This run uses the IHP SG13G2 PDK with a modified .lib file. The gates' delay, capacitance and power values were changed, so the results differ from those of the original IHP SG13G2. The other PDK files (.lef, .gds, wire RC) are unchanged.

File: src/rtl/wb_stage.sv
`default_nettype none
// ============================================================================
// Module   : wb_stage
// Brief    : Write-back stage. Holds the MEM/WB pipeline register, selects the
//            ALU result or load data, and drives the register-file write port.
//            Supports stall and flush. Keeps a record of the last committed
//            write for the DDU. The optional retired-instruction counter is
//            enabled with the WB_RETIRE_CNT_EN macro.
// Revision : 1.0 - initial release
// ============================================================================
module wb_stage #(
    parameter int DW = 32,
    parameter int AW = 5
) (
    input  logic          clk,
    input  logic          rst,
    input  logic          Valid_mem,
    input  logic          RegWrite_mem,
    input  logic          MemtoReg_mem,
    input  logic [AW-1:0] RegWriteAddr_mem,
    input  logic [DW-1:0] ALUResult_mem,
    input  logic [DW-1:0] MemData_mem,
    input  logic          Stall_wb,
    input  logic          Flush_wb,
    output logic          RegWrite_wb,
    output logic [AW-1:0] RegWriteAddr_wb,
    output logic [DW-1:0] RegWriteData_wb,
    output logic          Valid_wb,
    output logic [AW-1:0] DDU_lastaddr,
    output logic [DW-1:0] DDU_lastdata
`ifdef WB_RETIRE_CNT_EN
    ,
    output logic [31:0]   RetireCnt
`endif
);

    logic          r_valid;
    logic          r_regwrite;
    logic [AW-1:0] r_addr;
    logic [DW-1:0] r_data;
    logic [AW-1:0] r_ddu_addr;
    logic [DW-1:0] r_ddu_data;

    logic [DW-1:0] w_wb_data;
    logic          w_regwrite;
    logic          w_commit;

    // Select write-back data and qualify the write enable ahead of the register;
    // a write to register 0 is suppressed but its address/data are still kept.
    always_comb begin
        w_wb_data  = MemtoReg_mem ? MemData_mem : ALUResult_mem;
        w_regwrite = RegWrite_mem & Valid_mem & (RegWriteAddr_mem != '0);
        w_commit   = r_regwrite & ~Stall_wb;
    end

    // MEM/WB pipeline register: reset > flush (bubble) > stall (hold) > load.
    always_ff @(posedge clk) begin
        if (rst) begin
            r_valid    <= 1'b0;
            r_regwrite <= 1'b0;
            r_addr     <= '0;
            r_data     <= '0;
        end else if (Flush_wb) begin
            r_valid    <= 1'b0;
            r_regwrite <= 1'b0;
            r_addr     <= '0;
            r_data     <= '0;
        end else if (!Stall_wb) begin
            r_valid    <= Valid_mem;
            r_regwrite <= w_regwrite;
            r_addr     <= RegWriteAddr_mem;
            r_data     <= w_wb_data;
        end
    end

    // Record the write only on the unstalled edge, so each instruction commits once.
    always_ff @(posedge clk) begin
        if (rst) begin
            r_ddu_addr <= '0;
            r_ddu_data <= '0;
        end else if (w_commit) begin
            r_ddu_addr <= r_addr;
            r_ddu_data <= r_data;
        end
    end

`ifdef WB_RETIRE_CNT_EN
    logic [31:0] r_retire_cnt;

    // Count each valid instruction leaving WB once; flush only kills the entrant.
    always_ff @(posedge clk) begin
        if (rst) begin
            r_retire_cnt <= '0;
        end else if (r_valid && !Stall_wb) begin
            r_retire_cnt <= r_retire_cnt + 32'd1;
        end
    end

    assign RetireCnt = r_retire_cnt;
`endif

    assign Valid_wb        = r_valid;
    assign RegWrite_wb     = r_regwrite;
    assign RegWriteAddr_wb = r_addr;
    assign RegWriteData_wb = r_data;
    assign DDU_lastaddr    = r_ddu_addr;
    assign DDU_lastdata    = r_ddu_data;

endmodule
`default_nettype wire

File: config.mk
export PLATFORM = ihp-sg13g2
export DESIGN_NAME = wb_stage
export DESIGN_NICKNAME = d
export VERILOG_FILES = /design/src/rtl/wb_stage.sv
export SDC_FILE = /design/constraint.sdc
export NUM_CORES = 1
export LEC_CHECK = 0
export BUFFER_PORTS_ARGS = -buffer_cell sg13g2_buf_4
export CAP_MARGIN = 20
export CORE_ASPECT_RATIO = 2
export CORE_MARGIN = 20
export CORE_UTILIZATION = 35
export CTS_CLUSTER_SIZE = 6
export DETAILED_ROUTE_END_ITERATION = 6
export LIB_FILES = /design/modified/sg13g2_stdcell_typ_1p20V_25C.lib
export PLACE_DENSITY = 0.64
export SLEW_MARGIN = 0
export SYNTH_ARGS = -nofsm -noshare
export SYNTH_HDL_FRONTEND = slang
export SYNTH_SLANG_ARGS = --single-unit
File: constraint.sdc
create_clock -name clk -period 1.1 [get_ports clk]
set_input_delay 0.165 -clock clk [delete_from_list [all_inputs] [get_ports clk]]
set_output_delay 0.165 -clock clk [all_outputs]
set_load 0.02 [all_outputs]
File: ihp-sg13g2_excerpts/config.mk
# Some lines of ihp-sg13g2/config.mk
# A value set with ?= is a default, which the design's own settings replace.
export DONT_USE_CELLS += \
sg13g2_lgcp_1 \
sg13g2_sighold \
sg13g2_slgcp_1 \
sg13g2_dfrbp_2
export IO_PLACER_V ?= Metal2
export IO_PLACER_H ?= Metal3
export CORE_MARGIN ?= 17.5
export PLACE_DENSITY ?= 0.65
export MIN_ROUTING_LAYER    ?= Metal2
export MAX_ROUTING_LAYER    ?= Metal5
File: ihp-sg13g2_excerpts/tech.lef
# Some lines of ihp-sg13g2/lef/sg13g2_tech.lef
LAYER Metal1
  TYPE ROUTING ;
  DIRECTION HORIZONTAL ;
  PITCH 0.42 ;
  WIDTH 0.16 ;
END Metal1
LAYER Metal2
  TYPE ROUTING ;
  DIRECTION VERTICAL ;
  PITCH 0.48 ;
  WIDTH 0.20 ;
END Metal2
LAYER Metal3
  TYPE ROUTING ;
  DIRECTION HORIZONTAL ;
  PITCH 0.42 ;
  WIDTH 0.20 ;
END Metal3
LAYER Metal4
  TYPE ROUTING ;
  DIRECTION VERTICAL ;
  PITCH 0.48 ;
  WIDTH 0.20 ;
END Metal4
LAYER Metal5
  TYPE ROUTING ;
  DIRECTION HORIZONTAL ;
  PITCH 0.42 ;
  WIDTH 0.20 ;
END Metal5
# Some lines of ihp-sg13g2/lef/sg13g2_stdcell.lef
SITE CoreSite
  CLASS CORE ;
  SIZE 0.48 BY 3.78 ;
END CoreSite
File: ihp-sg13g2_excerpts/setRC.tcl
# Some lines of ihp-sg13g2/setRC.tcl
# Resistance in kohm and capacitance in pF, per um of wire. Final timing uses extracted values instead.
set_layer_rc -layer Metal2 -resistance 2.53519E-03 -capacitance 1.69121E-04
set_layer_rc -layer Metal3 -resistance 1.54329E-03 -capacitance 1.82832E-04
set_layer_rc -layer Metal4 -resistance 6.31424E-04 -capacitance 1.66454E-04
set_layer_rc -layer Metal5 -resistance 6.84051E-04 -capacitance 8.57431E-05
set_wire_rc -signal -resistance 2.07259E-03 -capacitance 1.73072E-04
set_wire_rc -clock -resistance 2.48603E-03 -capacitance 1.44812E-04
File: ihp-sg13g2_excerpts/modified/cells.lib
/* Modified .lib (not the original IHP SG13G2 values) */
/* An excerpt, not the whole library; the values are the modified ones that the flow read. Cells:
   for some kinds of gate, the type with the most instances after synthesis of the first run. It
   also covers part of the worst setup path after synthesis of the first run. Some of that path's
   arcs have their delay table, with only the index points near the path's slews and loads. Further
   tables are examples, with their first few index points only. Everything else is left out. */
/* /design/modified/sg13g2_stdcell_typ_1p20V_25C.lib (modified) */
library (sg13g2_stdcell_typ_1p20V_25C) {
  delay_model : table_lookup;
  capacitive_load_unit (1,pf);
  leakage_power_unit : "1pW";
  time_unit : "1ns";
  voltage_unit : "1V";
  nom_voltage : 1.2;
  power_lut_template (POWER_7x7ds1) {
    variable_1 : input_transition_time;
    variable_2 : total_output_net_capacitance;
  }
  lu_table_template (TIMING_DELAY_7x7ds1) {
    variable_1 : input_net_transition;
    variable_2 : total_output_net_capacitance;
  }
  power_lut_template (passive_POWER_7x1ds1) {
    variable_1 : input_transition_time;
  }
  cell (sg13g2_a21oi_1) {
    area : 9.072;
    cell_leakage_power : 112.187;
    pin (Y) {
      direction : "output";
      function : "!((A1*A2)+B1)";
      timing () {
        related_pin : "A1";
        timing_sense : negative_unate;
        timing_type : combinational;
        cell_rise (TIMING_DELAY_7x7ds1) {
          index_1 ("0.0186, 0.0966");
          index_2 ("0.001, 0.0234");
          values ( \
            "0.0375282, 0.142962", \
            "0.0581182, 0.16893" \
          );
        }
      }
    }
    pin (A1) {
      direction : "input";
      capacitance : 0.00241114;
    }
    pin (A2) {
      direction : "input";
      capacitance : 0.00243959;
    }
    pin (B1) {
      direction : "input";
      capacitance : 0.00230263;
    }
  }
  cell (sg13g2_buf_4) {
    area : 14.5152;
    pin (X) {
      direction : "output";
      function : "A";
      timing () {
        related_pin : "A";
        timing_sense : positive_unate;
        timing_type : combinational;
        cell_rise (TIMING_DELAY_7x7ds1) {
          index_1 ("0.0186, 0.0966");
          index_2 ("0.001, 0.0936");
          values ( \
            "0.0666109, 0.137684", \
            "0.105808, 0.177993" \
          );
        }
      }
    }
    pin (A) {
      direction : "input";
      capacitance : 0.00318385;
    }
  }
  cell (sg13g2_buf_8) {
    area : 23.5872;
    cell_leakage_power : 921.278;
    pin (X) {
      direction : "output";
      function : "A";
    }
    pin (A) {
      direction : "input";
      capacitance : 0.00736657;
    }
  }
  cell (sg13g2_dfrbpq_1) {
    area : 48.9888;
    cell_leakage_power : 1021.03;
    pin (Q) {
      direction : "output";
      function : "IQ";
      timing () {
        related_pin : "CLK";
        timing_sense : non_unate;
        timing_type : rising_edge;
        cell_rise (TIMING_DELAY_7x7ds1) {
          index_1 ("0.0186, 0.0966, 0.174");
          index_2 ("0.001, 0.0234, 0.039, 0.0648");
          values ( \
            "0.106292, 0.150658, 0.180113, 0.228985", \
            "0.13184, 0.176597, 0.206131, 0.254759", \
            "0.149295, 0.19397, 0.223496, 0.272117" \
          );
        }
      }
    }
    pin (CLK) {
      direction : "input";
      capacitance : 0.00318513;
      internal_power () {
        rise_power (passive_POWER_7x1ds1) {
          index_1 ("0.0186, 0.0966, 0.174");
          values ( \
            "0.00817463, 0.00788877, 0.00790831" \
          );
        }
      }
    }
    pin (D) {
      direction : "input";
      capacitance : 0.00163256;
    }
    pin (RESET_B) {
      direction : "input";
      capacitance : 0.00584966;
    }
    ff (IQ,IQN) {
      clear : "RESET_B'";
      clocked_on : "CLK";
      next_state : "D";
    }
  }
  cell (sg13g2_mux2_1) {
    area : 18.144;
    cell_leakage_power : 497.605;
    pin (X) {
      direction : "output";
      function : "(!S*A0)+(S*A1)";
      timing () {
        related_pin : "A0";
        timing_sense : positive_unate;
        timing_type : combinational;
        cell_rise (TIMING_DELAY_7x7ds1) {
          index_1 ("0.0186, 0.0966");
          index_2 ("0.001, 0.0234");
          values ( \
            "0.0482127, 0.0913093", \
            "0.0698852, 0.113185" \
          );
        }
      }
      internal_power () {
        related_pin : "S";
        rise_power (POWER_7x7ds1) {
          index_1 ("0.0186, 0.0966");
          index_2 ("0.001, 0.0234");
          values ( \
            "0.00835063, 0.00870078", \
            "0.0082666, 0.00859899" \
          );
        }
      }
    }
    pin (A0) {
      direction : "input";
      capacitance : 0.00255811;
    }
    pin (A1) {
      direction : "input";
      capacitance : 0.00265384;
    }
    pin (S) {
      direction : "input";
      capacitance : 0.00464629;
    }
  }
  cell (sg13g2_nand2_1) {
    area : 7.2576;
    cell_leakage_power : 168.178;
    pin (Y) {
      direction : "output";
      function : "!(A*B)";
      timing () {
        related_pin : "B";
        timing_sense : negative_unate;
        timing_type : combinational;
        cell_fall (TIMING_DELAY_7x7ds1) {
          index_1 ("0.0186, 0.0966, 0.174");
          index_2 ("0.001, 0.0234");
          values ( \
            "0.0333079, 0.121766", \
            "0.0567097, 0.156807", \
            "0.0702726, 0.186541" \
          );
        }
      }
      internal_power () {
        related_pin : "B";
        rise_power (POWER_7x7ds1) {
          index_1 ("0.0186, 0.0966, 0.174");
          index_2 ("0.001, 0.0234, 0.039");
          values ( \
            "0.00201406, 0.00216639, 0.00214091", \
            "0.00185655, 0.00202584, 0.0020312", \
            "0.00197667, 0.00196217, 0.00200048" \
          );
        }
      }
    }
    pin (A) {
      direction : "input";
      capacitance : 0.00256848;
    }
    pin (B) {
      direction : "input";
      capacitance : 0.00265053;
    }
  }
  cell (sg13g2_nor2b_1) {
    area : 9.072;
    cell_leakage_power : 132.863;
    pin (Y) {
      direction : "output";
      function : "!(A+!B_N)";
    }
    pin (A) {
      direction : "input";
      capacitance : 0.00292348;
    }
    pin (B_N) {
      direction : "input";
      capacitance : 0.00226593;
    }
  }
  cell (sg13g2_nor2b_2) {
    area : 12.7008;
    pin (Y) {
      direction : "output";
      function : "!(A+!B_N)";
      timing () {
        related_pin : "B_N";
        timing_sense : positive_unate;
        timing_type : combinational;
        cell_rise (TIMING_DELAY_7x7ds1) {
          index_1 ("0.0186, 0.0966");
          index_2 ("0.001, 0.0468, 0.078");
          values ( \
            "0.0785573, 0.213982, 0.30378", \
            "0.116584, 0.252127, 0.34221" \
          );
        }
      }
    }
    pin (A) {
      direction : "input";
      capacitance : 0.00567165;
    }
    pin (B_N) {
      direction : "input";
      capacitance : 0.00268047;
    }
  }
  cell (sg13g2_o21ai_1) {
    area : 9.072;
    cell_leakage_power : 169.698;
    pin (Y) {
      direction : "output";
      function : "!((A1+A2)*B1)";
      timing () {
        related_pin : "A1";
        timing_sense : negative_unate;
        timing_type : combinational;
        cell_rise (TIMING_DELAY_7x7ds1) {
          index_1 ("0.0186, 0.0966, 0.174");
          index_2 ("0.001, 0.0234");
          values ( \
            "0.0427786, 0.143121", \
            "0.0610229, 0.16386", \
            "0.0728858, 0.18161" \
          );
        }
      }
    }
    pin (A1) {
      direction : "input";
      capacitance : 0.00262981;
    }
    pin (A2) {
      direction : "input";
      capacitance : 0.00260567;
    }
    pin (B1) {
      direction : "input";
      capacitance : 0.00250351;
    }
  }
  cell (sg13g2_or2_1) {
    area : 9.072;
    cell_leakage_power : 127.533;
    pin (X) {
      direction : "output";
      function : "(A+B)";
      timing () {
        related_pin : "A";
        timing_sense : positive_unate;
        timing_type : combinational;
        cell_rise (TIMING_DELAY_7x7ds1) {
          index_1 ("0.0186, 0.0966");
          index_2 ("0.001, 0.0234, 0.039");
          values ( \
            "0.060876, 0.132128, 0.179036", \
            "0.101013, 0.17283, 0.219795" \
          );
        }
      }
    }
    pin (A) {
      direction : "input";
      capacitance : 0.00293781;
    }
    pin (B) {
      direction : "input";
      capacitance : 0.00273357;
    }
  }
  cell (sg13g2_tiehi) {
    area : 7.2576;
    cell_leakage_power : 70.8406;
    pin (L_HI) {
      direction : "output";
      function : "1";
    }
  }
}
(results with the modified .lib)
# Use of the excerpt's cells after synthesis of the first run
# synth_cells_by_type
cell_type	count	total_area_um2
nand2_1	79	573.4
dfrbpq_1	76	3723.1
a21oi_1	43	390.1
nor2b_1	34	308.4
mux2_1	32	580.6
buf_8	11	259.5
buf_4	6	87.1
nor2b_2	1	12.7
o21ai_1	1	9.1
or2_1	1	9.1
tiehi	1	7.3
types not in the excerpt (8)	87	816.5
total	372	6776.8

# Cell delays on the worst setup path before layout of the first run
# OpenSTA, ideal clock, no wires.
# synth_path_start
path_type	reg-to-reg
launch_clock_arrival_ns	0.0000
# synth_arcs
cell_type	pins	edges	in_slew_ns	load_cap_pF	arc_delay_ns
dfrbpq_1	CLK->Q	rise->rise	0.0000	0.0283	0.1537
nor2b_2	B_N->Y	rise->rise	0.0834	0.0075	0.1294
buf_8	A->X	rise->rise	0.0506	0.0292	0.0775
buf_4	A->X	rise->rise	0.0276	0.0276	0.0916
nand2_1	B->Y	rise->fall	0.0420	0.0024	0.0462
a21oi_1	A1->Y	fall->rise	0.0358	0.0016	0.0450
# synth_capture
t_arrival_ns	0.5434
t_required_ns	1.0169
slack_ns	0.4735

(results with the modified .lib)
==> summary.md, run 1 <==
| Metric | Value |
|---|---|
| Flops & latches, synth | `76` |
| Hold Crit Start | `rst` |
| CTS Hold Bufs | `0` |
| # port buffers | `151` |
| ANT nets after route | `0` |
| Tap cells | `0` |
| Max-Cap Viols | `0` |
| Top cell type by total area after synthesis | `dfrbpq_1` |
| Depth of the CTS H-tree | `4` |
| Fin Hold WS | `28.4 ps` |
| Power density cells | `704 mW/mm^2` |
| CTS tree | `done` |
| Die Span Y | `approximately 240 um` |
| Reg2Reg Depth | `5` |
| Die area | `0.0328 mm^2` |
| Final Wtd Congestion | `0.589` |
| Period minus WS final | `806 ps` |
| Synthesis-to-layout area growth | `51.1%` |
| Top-count cell post-synth | `nand2_1` |
| Top_reg_cell synth | `dfrbpq_1` |
| CTS clk-pin slew, worst paths | `20 ps` |
| Slew @ Worst Pin | `213 ps` |
| Final clock skew | `5.38 ps` |
| Cells after DPL | `616` |
| Nets@finish | `711` |
| CTS sink cnt | `between 70 and 80` |
| Cell row count | `51` |
| Slew margin rel. | `about nine tenths` |
| Via count | `3183` |
| R2r setup slk | `290 ps` |
| Post-Layout Cell Count | `about 640` |
| WL final | `17000 um` |
| Initial Util | `35.9%` |
| Worst R2R End | `DDU_lastdata[20]$_SDFFE_PP0P_` |
| Cells after Synth | `approximately 370` |
| Die Wd | `138 um` |
| First-pass GRT wire length | `approximately 26000 um` |
| Post-CTS Resized | `0` |
| Fraction of layout cells with a size suffix above 1 | `30.8%` |
| Netlist cell types | `19` |
| Pins over their fanout limit | `1` |
| Area of the mapped netlist | `0.00678 mm^2` |
| Final Cycle Share | `73.3%` |
| Syn Area/Cell | `roughly 18 um^2` |
| Critical Path Source Type | `flip-flop` |
| Initial drt markers | `approximately 120` |
| Final instance area | `0.0102 mm^2` |
| CP Class | `flip-flop to flip-flop` |
| Initial antenna violation count | `0` |
| VDD IR max | `between 20 and 25 mV` |
| Routed length on Metal3 | `6970 um` |
| Fin util | `54.2%` |
| Metal4 wire length | `131 um` |
| Cells on Worst Hold Path | `2` |
| Inserted Diodes | `0` |
| DP HPWL | `14600 um` |
| Origin of the critical flop-to-flop path | `RegWrite_wb$_SDFFE_PP0N_` |
| Post-CTS Setup Bufs | `0` |
| Synth top area share | `54.9%` |
| WL Metal2 | `between 9000 and 10000 um` |
| Fmax | `approximately 1.2 GHz` |
| DR vias/cell | `5.00` |
| Crit end category | `flip-flop` |
| RSZ-0062 raised after global routing | `false` |
| IO Count | `152` |
| Failing checks | `max-fanout violations` |
| Status | `finished, violations left` |
| GR Overflow Total | `0` |
| Placed cell area | `0.00943 mm^2` |
| Post-DR wirelength/cell | `26.7 um` |
| Leak pwr | `792 nW` |
| WP data arrival | `about 980 ps` |
| Worst-Skew Late Latency | `260 ps` |
| Max-slew violations | `0` |
| Hold Crit Endpoint | `DDU_lastaddr[4]$_SDFFE_PP0P_` |
| Sequential share of the synthesized area | `between 50% and 60%` |
| Pre-antenna DRT Iters | `4` |
| DRC viols | `0` |
| Synth warn | `1` |
| Synth top area cells | `dfrbpq_1, mux2_1, nand2_1` |
| Root Driver | `buf_8` |
| CTS Buf Count | `17` |
| Via count of the first global-routing pass | `3360` |
| Setup-failing EPs final | `0` |
| Core Area | `0.0189 mm^2` |
| Total track usage | `7.39%` |
| Post-Route Setup TNS | `0 ps` |
| Largest net degree at the start of global routing | `17` |
| CP Data Required Time | `1270 ps` |
| Synth cell count leaders | `nand2_1, dfrbpq_1, a21oi_1, nor2_1, nor2b_1` |
| Hold WC Path Type | `input port to flip-flop` |
| Final Hold Fails | `0` |
| Longest Clk Path Bufs | `2` |
| Critical Path Fanout Max | `7` |
==> cells in the final DEF, fill, tap and decap left out <==
master	instances
buf_8	1
nor2_1	34
nor2b_1	34
nand2_1	79
a21oi_1	43
buf_4	155
nor2b_2	1
nand3_1	2
buf_16	16
buf_2	9
nor4_1	1
nor3_2	14
buf_1	38
or2_1	1
tiehi	76
mux2_1	32
nor3_1	18
dfrbpq_1	76
o21ai_1	1
nand2b_1	6
==> flip-flops by register name (all words and copies together), names as in the netlist <==
name / count
DDU_lastdata: 32
RegWriteData_wb: 32
DDU_lastaddr: 5
RegWriteAddr_wb: 5
RegWrite_wb: 1
Valid_wb: 1
==> power breakdown <==
| part | switching (mW) | total [mW] | internal (mW) |
|---|---|---|---|
| clock | 0.885 | 3.75 | 2.87 |
| combinational | 0.246 | 0.601 | 0.355 |
| sequential | 0.0319 | 2.86 | 2.82 |
| total | 1.16 | 7.21 | 6.05 |
==> final cells by class <==
cell class | instances | area [um^2]
Clock buffer | 21 | 807
Fill cell | 1075 | 8640
Multi-Input combinational cell | 266 | 2610
Sequential cell | 76 | 3720
Tie cell | 76 | 552
Timing Repair Buffer | 198 | 2550
==> layer usage <==
metal / vias to the layer above / track usage [%] / share of wire [%]
Metal1: 1741 / - / -
Metal2: 1413 / 20.4 / 58
Metal3: 29 / 10.5 / 41
Metal4: 0 / 0 / 0.77
Metal5: - / 0 / 0
==> logic make-up after synthesis <==
family / count (synthesis) / share of synthesized area, %
and+or+nand+nor: 190 / 24.0
DFF: 76 / 54.9
AOI/OAI and AO/OA: 44 / 5.89
muxes: 32 / 8.57
buffers and inverters: 29 / 6.51
other: 1 / 0.107
==> metrics by stage <==
step,power (mW),setup slack (ps)
floorplan,3.17,473
global placement,3.47,232
detailed placement,3.48,195
CTS,7.26,279
global route,7.42,218
finish,7.21,294
==> critical path, stage by stage (launching register included) <==
cell and delay, ps:
dfrbpq_1 140, nor2b_2 200, buf_2 150, buf_2 110, nand2_1 60, a21oi_1 60
==> worst max-delay path by stage <==
stage	startpoint	end
CTS	RegWrite_wb$_SDFFE_PP0N_	DDU_lastdata[24]$_SDFFE_PP0P_
detailed placement	rst	RegWriteData_wb[24]$_SDFFE_PP0N_
global route	RegWrite_wb$_SDFFE_PP0N_	DDU_lastdata[19]$_SDFFE_PP0P_
floorplan	RegWrite_wb$_SDFFE_PP0N_	DDU_lastdata[10]$_SDFFE_PP0P_
finish	RegWrite_wb$_SDFFE_PP0N_	DDU_lastdata[20]$_SDFFE_PP0P_
global placement	rst	RegWriteData_wb[24]$_SDFFE_PP0N_
Power figures use the tool's default switching activity.
==> inputs of run 2 (changes only) <==
Settings changed: ABC_AREA set to 1, PLACE_DENSITY 0.64 to 0.65.
Clock period 1.1 ns to 0.8 ns, I/O delays scaled along.
(results with the modified .lib)
==> run 2 against run 1 <==
  * The flow still finishes with violations (max-fanout violations)
  * Power is 38% higher
  * Sequential power is 38% higher
  * Sequential cell count stayed put
  * Register-to-register slack worse by 180 ps
  * Fmax is 18% higher
  * First-iteration DRC count is 18% higher
  * Highest routed layer unchanged
==> summary.md, run 2 <==
| Metric | Value |
|---|---|
| WL final | `16300 um` |
| Die Wd | `around 130 um` |
| Synth cell count leaders | `o21ai_1, a21oi_1, dfrbpq_1, inv_1, nand2b_1` |
| Worst R2R End | `DDU_lastdata[21]$_SDFFE_PP0P_` |
| Tap cells | `0` |
| Commonest non-fill, non-tap cells in the layout | `buf_4, o21ai_1, dfrbpq_1, tiehi, a21oi_1` |
| Max-slew violations | `0` |
| Via count of the first global-routing pass | `3383` |
| Core Area | `0.0174 mm^2` |
| Longest Clk Path Bufs | `2` |
| Root Driver | `buf_8` |
| VDD IR max | `10.6 mV` |
| Post-CTS Resized | `0` |
| Setup-failing EPs final | `0` |
| Initial Util | `a little over a third` |
| Slew @ Worst Pin | `151 ps` |
| Die area | `0.0309 mm^2` |
| Leak pwr | `696 nW` |
| Via count | `3262` |
| Area of the mapped netlist | `0.00627 mm^2` |
| Logic pwr share | `8.6%` |
| Switching power | `1.62 mW` |
| CP Class | `flip-flop to flip-flop` |
| Netlist cell types | `15` |
| Synth warn | `1` |
| Pins over their fanout limit | `1` |
| Depth of the CTS H-tree | `4` |
| First-pass GRT wire length | `24400 um` |
| Inserted Diodes | `0` |
| Internal power | `~8.4 mW` |
| Sequential share of the synthesized area | `59.4%` |
| CP startpoint | `RegWrite_wb$_SDFFE_PP0N_` |
| Reg area | `0.00372 mm^2` |
| Commonest non-fill, non-tap cell in the layout | `buf_4` |
| Critical Path Fanout Max | `8` |
| Flops & latches, synth | `76` |
| Hold WC Path Type | `input port to flip-flop` |
| Failing checks | `max-fanout violations` |
| Pre-antenna DRT Iters | `4` |
| Top-count cell post-synth | `o21ai_1` |
| Post-DR wirelength/cell | `25.0 um` |
| Final Wtd Congestion | `around 0.55` |
| Initial antenna violation count | `0` |
| Largest net degree at the start of global routing | `17` |
| Fin util | `57.7%` |
| CTS Buf Count | `17` |
| Area of the multi-input gates | `0.00203 mm^2` |
| WL Metal2 | `9640 um` |
| Critical Path Source Type | `flip-flop` |
| GR Overflow Total | `0` |
| Total track usage | `7.62%` |
| Origin of the critical flop-to-flop path | `RegWrite_wb$_SDFFE_PP0N_` |
| Hold Crit Endpoint | `RegWriteAddr_wb[4]$_SDFFE_PP0N_` |
| CTS sink cnt | `76` |
| Synthesis-to-layout area growth | `60.4%` |
| R2r setup slk | `120 ps` |
| DP HPWL | `between 10000 and 15000 um` |
| CP Data Required Time | `about 970 ps` |
| Final clock skew | `5.36 ps` |
| Routed length on Metal3 | `6450 um` |
| Period minus WS final | `681 ps` |
| Hold Crit Start | `RegWriteAddr_mem[4]` |
| RSZ-0062 raised after global routing | `false` |
| Final worst slack | `119 ps` |
| Top cell type by total area after synthesis | `dfrbpq_1` |
| Nets@finish | `about 730` |
| # port buffers | `151` |
| Final Cycle Share | `85.1%` |
| Fill cell count | `996` |
| Register share of total power | `just under 40%` |
| Top_reg_cell synth | `dfrbpq_1` |
| Die Span Y | `approximately 230 um` |
| Setup slack at placement | `between 30 and 40 ps` |
| Fmax | `between 1 and 1.5 GHz` |
| Worst-Skew Late Latency | `260 ps` |
| Synth top area cells | `dfrbpq_1, o21ai_1, a21oi_1` |
| DRC viols | `0` |
| Max-Cap Viols | `0` |
| Crit end category | `flip-flop` |
| IO Count | `152` |
| Cells on Worst Hold Path | `3` |
| Final Hold Fails | `0` |
| CTS clk-pin slew, worst paths | `roughly 20 ps` |
| DR vias/cell | `5.01` |
| WP data arrival | `850 ps` |
| Syn Area/Cell | `16.8 um^2` |
| Metal4 wire length | `220 um` |
| Synth top area share | `59.4%` |
| ANT nets after route | `0` |
| Power density cells | `993 mW/mm^2` |
| Clock power frac | `51.7%` |
| Initial drt markers | `145` |
| Post-Route Setup TNS | `0 ps` |
| Reg2Reg Depth | `5` |
| Fraction of layout cells with a size suffix above 1 | `28.9%` |
| Switching Fraction | `16.3%` |
| Slew margin rel. | `94.0%` |
| CTS tree | `done` |
| Cells after Synth | `373` |
| Cell row count | `49` |
| Status | `finished, violations left` |
[run 2: critical path, stage by stage (launching register included)]
cell and delay (ps):
dfrbpq_1 140, nand2_2 80, buf_2 130, buf_1 130, o21ai_1 80, a21oi_1 40
[run 2: layout make-up]
type	instances	area share [%]
Sequential cell	76	37.0
Clock buffer	21	8.03
Multi-Input combinational cell	225	20.2
Tie cell	76	5.49
Timing Repair Buffer	211	26.9
Inverter	42	2.33
[run 2: cell families (layout without fill, tap and decap cells)]
group / after synthesis / in the layout / share of synthesized area, %
AO/OA/AOI/OAI: 182 / 182 / 26.3
buffers and inverters: 71 / 274 / 8.11
flip-flops: 76 / 76 / 59.4
other: 1 / 76 / 0.116
AND/OR/NAND/NOR: 43 / 43 / 6.02
[run 2: power by group through the flow]
stage | logic (mW) | clock network, mW | registers, mW
6_report | 0.863 | 5.16 | 3.96
5_1_grt | 0.940 | 5.42 | 3.97
4_1_cts | 0.864 | 5.25 | 3.96
3_5_place_dp | 0.839 | 0 | 3.99
3_3_place_gp | 0.827 | 0 | 3.99
2_1_floorplan | 0.285 | 0 | 4.03
[run 2: how the worst max path moves through the flow]
stage                                       end  cells after the start
4_1_cts           DDU_lastdata[21]$_SDFFE_PP0P_                      5
3_3_place_gp   RegWriteData_wb[28]$_SDFFE_PP0N_                      6
6_report          DDU_lastdata[21]$_SDFFE_PP0P_                      5
5_1_grt           DDU_lastdata[21]$_SDFFE_PP0P_                      5
2_1_floorplan      DDU_lastaddr[0]$_SDFFE_PP0P_                      6
3_5_place_dp   RegWriteData_wb[20]$_SDFFE_PP0N_                      6
[run 2: repair_timing]
| action | in CTS | in global routing |
|---|---|---|
| hold buffers | 6 | 0 |
| endpoints found under the hold margin | 6 | 0 |
| setup buffers | 0 | 0 |
[run 2: stage by stage]
stage	hold WS, ps	std cells	area, um^2	power (mW)
3_5_place_dp	200	624	9150	4.83
6_report	15.6	651	10100	9.98
2_1_floorplan	158	448	6810	4.32
5_1_grt	3.76	651	10100	10.3
3_3_place_gp	198	624	9150	4.81
4_1_cts	0.959	651	10100	10.1
[run 2: per-layer routing]
metal	global-route usage [%]	up-vias	part of all wire (%)
Metal2	21.3	1427	59
Metal3	10.5	38	40
Metal5	0	-	0
Metal1	-	1797	-
Metal4	0	0	1.3
==> inputs of run 3 (changes only) <==
Settings changed: CORE_ASPECT_RATIO 2 to unset.
Clock period 0.8 ns to 0.9 ns, I/O delays scaled along.
(results with the modified .lib)
==> run 3 against run 2 <==
  * The run still ends with max-fanout violations unresolved
  * Sequential cell count unchanged
  * Register-to-register slack better by 140 ps
  * Wire length is 2.5% lower
  * Sequential power down 11%
  * Final cell count grew 2.9%
  * Non-clock buffer count rose by 19
  * Clock power shrank 46%
  * Global-route usage is 0.54 points lower
  * Critical path depth is 2 higher
  * Power decreased by 29%
  * Highest routed layer unchanged
==> summary.md, run 3 (synthesis gave the netlist of run 2 again) <==
| Metric | Value |
|---|---|
| Root Driver | `buf_4` |
| Pins over their fanout limit | `1` |
| Reg area | `around 0.0037 mm^2` |
| Max-Cap Viols | `0` |
| Power density cells | `about 710 mW/mm^2` |
| Fmax | `1.19 GHz` |
| CTS sink cnt | `76` |
| Final clock skew | `roughly 3.6 ps` |
| Slew @ Worst Pin | `184 ps` |
| GR Overflow Total | `0` |
| Fin Hold WS | `13.1 ps` |
| Depth of the CTS H-tree | `4` |
| Longest Clk Path Bufs | `2` |
| WL final | `15900 um` |
| Nets@finish | `between 700 and 800` |
| Setup-failing EPs final | `0` |
| CP endpoint | `RegWriteData_wb[18]$_SDFFE_PP0N_` |
| Die area | `around 0.030 mm^2` |
| Fill cell count | `898` |
| Switching power | `1.28 mW` |
| # port buffers | `around 150` |
| WL Metal2 | `9150 um` |
| Metal4 wire length | `about 110 um` |
| Critical Path Source Type | `input port` |
| Cell row count | `34` |
| Status | `finished, violations left` |
| Via count | `3314` |
| Initial drt markers | `165` |
| Critical Path Fanout Max | `8` |
| CP max stage delay | `340 ps` |
| Slowest cell on the critical path | `dlygate4sd3_1` |
| Tap cells | `0` |
| Core Area | `0.0171 mm^2` |
| Setup slack at placement | `126 ps` |
| Inserted Diodes | `0` |
| ANT nets after route | `0` |
| Logic pwr share | `11.6%` |
| CTS Buf Count | `17` |
| Total track usage | `7.08%` |
| Failing checks | `max-fanout violations` |
| CTS tree | `done` |
| Final instance area | `0.0100 mm^2` |
| Hold WC Path Type | `input port to flip-flop` |
| Final worst slack | `around 62 ps` |
| Post-DR wirelength/cell | `about 24 um` |
| Clock power frac | `39.1%` |
| Register share of total power | `49.3%` |
| Routed length on Metal3 | `6630 um` |
| Via count of the first global-routing pass | `3453` |
| Fraction of layout cells with a size suffix above 1 | `27.2%` |
| Post-Route Setup TNS | `0 ps` |
| Crit path max-delay family | `buffers and inverters` |
| DRC viols | `0` |
| Max-slew violations | `0` |
| Final Hold Fails | `0` |
| Area of the multi-input gates | `0.00203 mm^2` |
| Initial antenna violation count | `0` |
| Die Wd | `174 um` |
| Period minus WS final | `838 ps` |
| Final Cycle Share | `93.1%` |
| WP data arrival | `roughly 1000 ps` |
| CP Class | `input port to flip-flop` |
| Slew margin rel. | `92.7%` |
| Commonest non-fill, non-tap cell in the layout | `buf_4` |
| CP most frequent cell | `buf_1` |
| CP Data Required Time | `about 1100 ps` |
| CP startpoint | `Stall_wb` |
| Internal power | `5.84 mW` |
| Commonest non-fill, non-tap cells in the layout | `buf_4, o21ai_1, dfrbpq_1, tiehi, a21oi_1` |
| DP HPWL | `approximately 13000 um` |
| First-pass GRT wire length | `23800 um` |
| Crit end category | `flip-flop` |
| Pre-antenna DRT Iters | `4` |
| Initial Util | `36.5%` |
| Worst R2R End | `DDU_lastdata[13]$_SDFFE_PP0P_` |
| Cells along the critical path | `dlygate4sd3_1 -> buf_4 -> inv_4 -> buf_1 -> buf_1 -> o21ai_1 -> a21oi_1` |
| Tot Pwr | `7.12 mW` |
| CTS clk-pin slew, worst paths | `~30 ps` |
| Hold Crit Start | `RegWriteAddr_mem[3]` |
| VDD IR max | `about 9 mV` |
| R2r setup slk | `260 ps` |
| IO Count | `approximately 150` |
| Crit path depth | `7` |
| Synthesis-to-layout area growth | `59.8%` |
| DR vias/cell | `4.95` |
| Die Span Y | `174 um` |
| Switching Fraction | `18.0%` |
| Final Wtd Congestion | `0.574` |
| Origin of the critical flop-to-flop path | `RegWrite_wb$_SDFFE_PP0N_` |
| Reg2Reg Depth | `5` |
| Worst-Skew Late Latency | `just under 300 ps` |
| WP buf/inv | `5` |
| RSZ-0062 raised after global routing | `false` |
| Largest net degree at the start of global routing | `17` |
| Leak pwr | `692 nW` |
| Placed cell area | `about 0.0091 mm^2` |
run 3: changes by cell type in the layout (fill, tap and decap cells not counted):
cell           change
buf_1              +4
buf_16            -16
buf_2              -6
buf_4              +1
buf_8             +15
dlygate4sd3_1     +21
run 3: metal layers:
metal,GRT usage [%],vias to the layer above,part of all wire [%]
Metal5,0,-,0
Metal4,0,0,0.67
Metal3,10.8,23,42
Metal2,18.4,1462,58
Metal1,-,1829,-
run 3: worst min-delay path by stage:
| stage | to | slack, ps | depth (start not counted) |
|---|---|---|---|
| after floorplan | DDU_lastaddr[3]$_SDFFE_PP0P_ | 170 | 1 |
| after global placement | DDU_lastdata[3]$_SDFFE_PP0P_ | 200 | 2 |
| after detailed placement | DDU_lastdata[20]$_SDFFE_PP0P_ | 200 | 2 |
| after CTS | RegWriteData_wb[7]$_SDFFE_PP0N_ | 0.07 | 3 |
| after global routing | RegWriteData_wb[11]$_SDFFE_PP0N_ | 0.7 | 3 |
| final | RegWriteAddr_wb[3]$_SDFFE_PP0N_ | 10 | 3 |
run 3: through the flow:
| step | std cells | util, % |
|---|---|---|
| final | 670 | 58.4 |
| after global routing | 670 | 58.4 |
| after CTS | 656 | 57.0 |
| after detailed placement | 622 | 53.2 |
| after global placement | 622 | 53.2 |
| after floorplan | 448 | - |
run 3: worst register-to-register path, stage by stage, from the launching register on:
cell      delay (ps)
dfrbpq_1         140
nand2_2           80
buf_2            110
buf_1            130
o21ai_1           70
a21oi_1           30
run 3: repair_timing:
item,in CTS,in global routing
hold buffers,13,14
endpoints found under the hold margin,13,14
setup buffers,0,0
resized for setup,0,0
run 3: area by class of cell:
cell class,count,area share [%]
inverter,42,2.34
timing repair buffer,230,30.2
clock buffer,21,4.49
tie,76,5.51
multi-input combinational,225,20.3
sequential,76,37.2
run 3: power groups by stage:
stage | combinational [mW] | sequential [mW] | clock (mW)
2_1_floorplan | 0.253 | 3.59 | 0
3_3_place_gp | 0.725 | 3.54 | 0
3_5_place_dp | 0.737 | 3.54 | 0
4_1_cts | 0.782 | 3.51 | 2.84
5_1_grt | 0.898 | 3.52 | 2.97
6_report | 0.828 | 3.51 | 2.78
